<file path="src/rtl/ram_partition_bist_master.sv">
// rtl/ram_partition_bist_master.sv - write/ack/read-back self-test master for one RAM partition
module ram_partition_bist_master #(
    parameter int ADDR_W      = 11,
    parameter int DATA_W      = 8,
    parameter int BASE_ADDR   = 0,
    parameter int DEPTH       = 1024,
    parameter int ACK_TIMEOUT = 15
) (
    input  logic              clk,
    input  logic              reset,
    input  logic              start,
    input  logic [DATA_W-1:0] seed,
    output logic              mem_wr_en,
    output logic              mem_rd_en,
    output logic [ADDR_W-1:0] mem_addr,
    output logic [DATA_W-1:0] mem_data_out,
    input  logic [DATA_W-1:0] mem_rd_data,
    input  logic              mem_wr_ack,
    output logic              busy,
    output logic              done,
    output logic              pass,
    output logic              timeout,
    output logic [11:0]       err_count,
    output logic [ADDR_W-1:0] first_err_addr
);

    typedef enum logic [2:0] {
        S_IDLE,
        S_WRITE,
        S_WAIT_ACK,
        S_READ,
        S_DONE
    } state_t;

    // Counter only needs to reach ACK_TIMEOUT-1; the cycle that would hit the limit aborts instead.
    localparam int TW = (ACK_TIMEOUT < 2) ? 1 : $clog2(ACK_TIMEOUT);

    localparam logic [ADDR_W-1:0] FIRST_ADDR = ADDR_W'(BASE_ADDR);
    localparam logic [ADDR_W-1:0] LAST_ADDR  = ADDR_W'(BASE_ADDR + DEPTH - 1);
    localparam logic [TW-1:0]     TMO_LIMIT  = TW'(ACK_TIMEOUT - 1);

    state_t             state;
    state_t             state_next;
    logic [ADDR_W-1:0]  addr;
    logic [DATA_W-1:0]  seed_q;
    logic [TW-1:0]      ack_wait;
    logic [DATA_W-1:0]  expected;
    logic               at_last;
    logic               tmo_hit;
    logic               mismatch;
    logic [11:0]        err_inc;

    assign expected = DATA_W'(addr) ^ seed_q;
    assign at_last  = (addr == LAST_ADDR);
    assign tmo_hit  = (ack_wait == TMO_LIMIT);
    assign mismatch = (mem_rd_data != expected);
    assign err_inc  = (err_count == 12'hFFF) ? err_count : err_count + 12'd1;

    always_comb begin
        state_next   = state;
        mem_wr_en    = 1'b0;
        mem_rd_en    = 1'b0;
        mem_addr     = '0;
        mem_data_out = '0;
        busy         = 1'b0;
        done         = 1'b0;
        unique case (state)
            S_IDLE: begin
                if (start) state_next = S_WRITE;
            end
            S_WRITE: begin
                mem_wr_en    = 1'b1;
                mem_addr     = addr;
                mem_data_out = expected;
                busy         = 1'b1;
                state_next   = S_WAIT_ACK;
            end
            S_WAIT_ACK: begin
                mem_addr     = addr;
                mem_data_out = expected;
                busy         = 1'b1;
                if (mem_wr_ack) state_next = at_last ? S_READ : S_WRITE;
                else if (tmo_hit) state_next = S_DONE;
            end
            S_READ: begin
                mem_rd_en = 1'b1;
                mem_addr  = addr;
                busy      = 1'b1;
                if (at_last) state_next = S_DONE;
            end
            S_DONE: begin
                done       = 1'b1;
                state_next = S_IDLE;
            end
            default: state_next = S_IDLE;
        endcase
    end

    always_ff @(posedge clk) begin
        if (reset) begin
            state          <= S_IDLE;
            addr           <= '0;
            seed_q         <= '0;
            ack_wait       <= '0;
            pass           <= 1'b0;
            timeout        <= 1'b0;
            err_count      <= '0;
            first_err_addr <= '0;
        end else begin
            state <= state_next;
            case (state)
                S_IDLE: begin
                    if (start) begin
                        seed_q         <= seed;
                        addr           <= FIRST_ADDR;
                        err_count      <= '0;
                        first_err_addr <= '0;
                        pass           <= 1'b0;
                        timeout        <= 1'b0;
                    end
                end
                S_WRITE: ack_wait <= '0;
                S_WAIT_ACK: begin
                    if (mem_wr_ack) begin
                        addr <= at_last ? FIRST_ADDR : addr + ADDR_W'(1);
                    end else if (tmo_hit) begin
                        timeout        <= 1'b1;
                        first_err_addr <= addr;
                    end else begin
                        ack_wait <= ack_wait + TW'(1);
                    end
                end
                S_READ: begin
                    if (mismatch) begin
                        err_count <= err_inc;
                        if (err_count == 12'd0) first_err_addr <= addr;
                    end
                    // Final compare folds into pass on the same edge that enters DONE.
                    if (at_last) pass <= !mismatch && (err_count == 12'd0);
                    else addr <= addr + ADDR_W'(1);
                end
                default: ;
            endcase
        end
    end

endmodule

</file>
<file path="config.mk">
export PLATFORM = asap7
export DESIGN_NAME = ram_partition_bist_master
export DESIGN_NICKNAME = d
export VERILOG_FILES = /design/src/rtl/ram_partition_bist_master.sv
export SDC_FILE = /design/constraint.sdc
export NUM_CORES = 1
export LEC_CHECK = 0
export ABC_AREA = 1
export BUFFER_PORTS_ARGS = -buffer_cell BUFx2_ASAP7_75t_R
export CAP_MARGIN = 15
export CORE_MARGIN = 0.75
export CORE_UTILIZATION = 52
export CORNER = TC
export DETAILED_ROUTE_END_ITERATION = 12
export HOLD_SLACK_MARGIN = 15.0
export PLACE_DENSITY_LB_ADDON = 0.08
export RECOVER_POWER = 25
export SETUP_SLACK_MARGIN = 2.0
export SLEW_MARGIN = 30
export SYNTH_ARGS = -nofsm -noshare
export SYNTH_HDL_FRONTEND = slang
export SYNTH_SLANG_ARGS = --single-unit
</file>
<file path="constraint.sdc">
# times in ps, capacitances in fF
create_clock -name clk -period 300 [get_ports clk]
set_input_delay 60 -clock clk [delete_from_list [all_inputs] [get_ports clk]]
set_output_delay 60 -clock clk [all_outputs]
set_load 1 [all_outputs]
</file>
==> results.sh, run 1 <==
export IMPL_path_cells="BUFx3 -> AND3x4 -> BUFx6f -> OA21x2 -> BUFx3"
export IMPL_cts_root_buf="BUFx2"
export IMPL_n_antenna_cell=0
export IMPL_grt_max_degree=33
export IMPL_fin_tns_setup_ps=-20.3
export IMPL_clk_latency_ps=59
export IMPL_maxSlewHeadroom=0.735
export IMPL_min_path_cells=3
export IMPL_hold_viol=0
export IMPL_rows=37
export IMPL_die_w_um=11.7
export IMPL_hold_path_class="in2reg"
export IMPL_fmax_ghz=3.30
export IMPL_tritoncts="built"
export IMPL_drcViolationCount=0
export IMPL_vdd_ir_drop_max_uv=3770
export IMPL_synth_top_area_cell="DFFHQNx1"
export IMPL_p_leak_nw=62.8
export IMPL_synth_top_area_frac=0.275
export IMPL_critical_path_top_delay_family="buffers and inverters"
export IMPL_routed_wl_mm=1.10
export IMPL_synthCells=470
export IMPL_htree_num_levels=2
export IMPL_wl_per_cell_um=1.71
export IMPL_grt_setup_unrepaired="true"
export IMPL_path_class="reg2out"
export IMPL_r2r_end="first_err_addr[4]"
export IMPL_dpl_cell_count=617
export IMPL_end_kind="primary output"
export IMPL_worstMarginPinSlew_ps=84.7
export IMPL_cp_arrival_ps=243
export IMPL_overflow=0
export IMPL_drv_cap=0
export IMPL_cp_slowest_cell="DFFHQNx1"
export IMPL_wl_m3_um=538
export IMPL_fin_cells=647
export IMPL_final_setup_viol_count=10
export IMPL_crit_top_cell="BUFx3"
export IMPL_drt_iter0_drc=72
export IMPL_synthTopCellsByArea="DFFHQNx1, NOR2x1, OAI21x1"
export IMPL_crit_path_start_kind="flop"
export IMPL_via_count=4085
export IMPL_crit_fanout=4
export IMPL_fp_coreArea_um2=101
export IMPL_synthDistinctLibCells=26
export IMPL_syn_area_um2=54.0
export IMPL_drive_above_1_share=0.393
export IMPL_finClkSkew_ps=5.55
export IMPL_nNetsFinal=592
export IMPL_syn_to_final_growth_pct=22.9
export IMPL_vias_per_cell=6.31
export IMPL_r2r_slack_ps=2
export IMPL_violations="setup timing"
export IMPL_grt_pass1_vias=3922
export IMPL_crit_buf_inv=3
export IMPL_die_area_um2=137
export IMPL_ctsLongestPathBuffers=2
export IMPL_ys_ff_latch=51
export IMPL_ant_nets=0
export IMPL_reg2regPathDepth=10
export IMPL_holdPathEnd="err_count[11]"
export IMPL_yosysMostFrequentCell="NOR2x1"
export IMPL_ios=68
export IMPL_dp_slack_ps=2.63
export IMPL_clk_pin_slew_worst_paths_ps=46
export IMPL_critPathMaxStageDelay_ps=65
export IMPL_hpwlAfterDp_um=820
export IMPL_cts_sinks=51
export IMPL_port_buffers=67
export IMPL_synth_nets=490
export IMPL_ys_warn_count=1
export IMPL_drt_first_pass_iters=2
export IMPL_wl_m4_um=96
export IMPL_reg2reg_from="state[2]"
export IMPL_avgSynthCellArea_um2=0.115
export IMPL_place_congestion=0.550
export IMPL_synthArstFlopShare=0
export IMPL_ys_seq_area_frac=0.275
export IMPL_grtUsageTotal=0.102
export IMPL_final_max_slew_viol_count=0
export IMPL_p_total_w=0.000722
export IMPL_ys_flop_type="DFFHQNx1"
export IMPL_synthTopCellsByCount="NOR2x1, INVx1, NAND2x1"
export IMPL_min_from="start"
export IMPL_start_util=0.533
export IMPL_die_h_um=11.7
export IMPL_fin_crit_ps=303
export IMPL_fin_crit_sh=1.01
export IMPL_wl_m2_um=433
export IMPL_holdWs_ps=24.0
export IMPL_cts_buffers=5
export IMPL_worstPathRequired_ps=240
export IMPL_grt_pass1_wl_mm=1.80
export IMPL_status="finished, violations left"
export IMPL_worst_slack_ps=-3.20
export IMPL_top_layer="M5"
export IMPL_pwr_density_cell_nw_per_um2=10900
flip-flops by register name (all words and copies together), names as in the netlist:
signal,cells
addr,11
first_err_addr,11
ack_wait,4
state,3
timeout,1
seed_q,8
pass,1
err_count,12
power by group:
part	switching (W)	internal, W
clock network	0.0000644	0.0000375
registers	0.0000178	0.000240
logic	0.000191	0.000171
total	0.000273	0.000449
kinds of logic after synthesis:
group | after synthesis | share of synthesized area
buffers and inverters | 87 | 0.0907
DFF | 51 | 0.275
AOI/OAI and AO/OA | 106 | 0.219
xor gates and xnor gates | 21 | 0.0623
and+or+nand+nor | 205 | 0.353
placed cells by master, fill, tap and decap left out, types with 15 or more instances in the layout:
cell type and n:
BUFx6f 15, BUFx2 54, AND2x2 23, AOI21x1 30
OAI21x1 40, INVx1 55, OA21x2 16, NAND2x1 53
NOR2x1 79, BUFx3 58, DFFHQNx1 48
routing by layer:
metal,GRT usage,vias up
M7,0,-
M6,0,0
M5,0.0238,0
M4,0.0300,47
M3,0.206,201
M2,0.237,2154
M1,-,1683
repair_timing:
item                                    4_1_cts  5_1_grt
endpoints found under the hold margin         0        1
gates cloned                                  2        1
hold buffers                                  0        1
resized for setup                            34       20
pin swaps                                     6        4
setup buffers                                16        3
endpoints found under the setup margin       39       48
through the flow:
| step | area (um2) | utilization |
|---|---|---|
| finish | 66.4 | 0.655 |
| global route | 66.4 | 0.655 |
| CTS | 65.3 | 0.644 |
| detailed placement | 62.3 | 0.614 |
| global placement | 62.3 | 0.614 |
| floorplan | 54.4 | - |
layout make-up:
| type | instances | area (um2) |
|---|---|---|
| fill | 610 | 35.0 |
| multi-input combinational | 332 | 35.1 |
| tap | 74 | 2.16 |
| timing repair buffer | 121 | 10.8 |
| sequential | 51 | 14.9 |
| clock buffer | 8 | 0.714 |
| inverter | 61 | 2.76 |
worst max path at each step:
| stage | cells after the start | endpoint | slack, ps | startpoint |
|---|---|---|---|---|
| floorplan | 10 | first_err_addr[10] | -17 | state[1] |
| global placement | 9 | addr[1] | 7 | addr[0] |
| detailed placement | 9 | addr[1] | 3 | addr[0] |
| CTS | 5 | mem_data_out[2] | -3 | state[1] |
| global route | 5 | mem_data_out[2] | -11 | state[1] |
| finish | 5 | mem_data_out[2] | -3 | state[1] |
tightest hold or removal path, stage by stage:
cell and delay [ps]:
BUFx2 17, AO21x1 20, AOI21x1 8
Power figures use the tool's default switching activity.
==> inputs of run 2 (changes only) <==
PLACE_DENSITY_LB_ADDON = 0.2   (was 0.08)
SETUP_SLACK_MARGIN = not set   (was 2.0)
==> run 2 against run 1 <==
Net effect: the run still ends with setup timing unresolved; non-clock buffer count grew 7; utilization rose by 2.3 points; cell area increased by 3.6%; clock-buffer cell count is the same; power increased by 14%; clock skew increased by 2.5 ps; largest power group unchanged.
==> results.sh, run 2 (synthesis results as in run 1) <==
export IMPL_final_common_cell="NOR2x1"
export IMPL_reg2reg_from="state[2]"
export IMPL_top_register="err_count"
export IMPL_fmax_ghz=3.22
export IMPL_p_leak_nw=66.2
export IMPL_reg_top3="err_count: 12 flops, addr: 11 flops, first_err_addr: 11 flops"
export IMPL_cts_sinks=51
export IMPL_r2r_slack_ps=-4
export IMPL_htree_num_levels=2
export IMPL_final_setup_viol_count=21
export IMPL_fin_tns_setup_ps=-134
export IMPL_nNetsFinal=599
export IMPL_pwr_density_cell_nw_per_um2=11900
export IMPL_rows=37
export IMPL_n_antenna_cell=0
export IMPL_ctsLongestPathBuffers=2
export IMPL_die_h_um=11.7
export IMPL_syn_to_final_growth_pct=27.3
export IMPL_largest_reg_flops=12
export IMPL_drt_first_pass_iters=3
export IMPL_finClkSkew_ps=8.07
export IMPL_clk_pin_slew_worst_paths_ps=53
export IMPL_crit_path_start_kind="flop"
export IMPL_worstSetupEndpoint="mem_addr[4]"
export IMPL_routed_wl_mm=1.12
export IMPL_hold_viol=0
export IMPL_worst_slack_ps=-10.4
export IMPL_violations="setup timing"
export IMPL_start_util=0.533
export IMPL_die_w_um=11.7
export IMPL_ios=68
export IMPL_status="finished, violations left"
export IMPL_dp_slack_ps=7.50
export IMPL_worstMarginPinSlew_ps=79.4
export IMPL_overflow=0
export IMPL_fp_coreArea_um2=101
export IMPL_cts_buffers=5
export IMPL_r2r_end="first_err_addr[2]"
export IMPL_mostFrequentLayoutCells="NOR2x1, BUFx3, INVx1, NAND2x1, BUFx2"
export IMPL_grt_setup_unrepaired="true"
export IMPL_grt_max_degree=33
export IMPL_vdd_ir_drop_max_uv=4380
export IMPL_end_kind="primary output"
export IMPL_vias_per_cell=6.30
export IMPL_grt_pass1_wl_mm=1.78
export IMPL_hold_path_class="in2reg"
export IMPL_final_max_slew_viol_count=0
export IMPL_fin_crit_sh=1.03
export IMPL_drcViolationCount=0
export IMPL_cp_arrival_ps=250
export IMPL_grt_pass1_vias=3906
export IMPL_drt_iter0_drc=70
export IMPL_drive_above_1_share=0.405
export IMPL_place_congestion=0.573
export IMPL_tritoncts="built"
export IMPL_path_class="reg2out"
export IMPL_port_buffers=67
export IMPL_via_count=4123
export IMPL_drv_cap=0
export IMPL_wl_per_cell_um=1.72
export IMPL_clk_latency_ps=63
export IMPL_maxSlewHeadroom=0.752
export IMPL_grtUsageTotal=0.0995
export IMPL_worstSetupStartpoint="state[2]"
export IMPL_ant_nets=0
export IMPL_crit_fanout=6
export IMPL_hpwlAfterDp_um=814
export IMPL_reg2regPathDepth=11
export IMPL_die_area_um2=137
export IMPL_fin_crit_ps=310
export IMPL_worstPathRequired_ps=240
export IMPL_cts_root_buf="BUFx2"
[run 2: metal layers]
layer	wire length, um	share of wire	vias up	global-route usage
M5	24	0.021	0	0.0195
M4	100	0.089	33	0.0274
M7	0	0	-	0
M2	455	0.41	2194	0.241
M6	0	0	0	0
M1	-	-	1696	-
M3	543	0.48	200	0.196
[run 2: stage by stage]
step                area (um2)  hold WS, ps  total power, W  utilization  cells
floorplan                 54.4         57.1        0.000525            -    470
global placement          62.0         60.1        0.000582        0.611    614
detailed placement        62.0         60.6        0.000585        0.611    614
CTS                       65.4         22.5        0.000768        0.645    633
global route              68.8         18.2        0.000846        0.678    654
finish                    68.8         23.3        0.000820        0.678    654
[run 2: report_power, final]
group	switching [W]	internal, W	leakage (nW)
clock	0.0000709	0.0000969	2.08
combinational	0.000200	0.000192	52.6
sequential	0.0000206	0.000240	11.5
total	0.000291	0.000529	66.2
[run 2: final cells by class]
type / count / area [um2]
Clock buffer: 8 / 1.44
Inverter: 61 / 2.76
Timing Repair Buffer: 128 / 11.4
Fill cell: 555 / 32.7
Multi-Input combinational cell: 332 / 36.1
Tap cell: 74 / 2.16
Sequential cell: 51 / 14.9
[run 2: worst min-delay path by stage]
stage                              from             to  slack (ps)  cells after the start
after floorplan           err_count[11]  err_count[11]          57                      1
after global placement    err_count[11]  err_count[11]          60                      1
after detailed placement  err_count[11]  err_count[11]          61                      1
final                           seed[0]      seed_q[0]          23                      2
after CTS                         start  err_count[11]          23                      3
after global routing            seed[0]      seed_q[0]          18                      2
[run 2: critical path: stages, from the launching register on]
cell	delay, ps
DFFHQNx1	64
BUFx3	26
INVx2	10
AO21x2	31
BUFx6f	24
NOR2x1	13
BUFx3	18
[run 2: what timing repair did]
action / in CTS / in global routing
resized for setup: 36 / 36
hold buffers: 1 / 0
pin swaps: 4 / 13
endpoints found under the hold margin: 1 / 0
cloned: 1 / 4
setup buffers: 9 / 17
endpoints found under the setup margin: 21 / 54
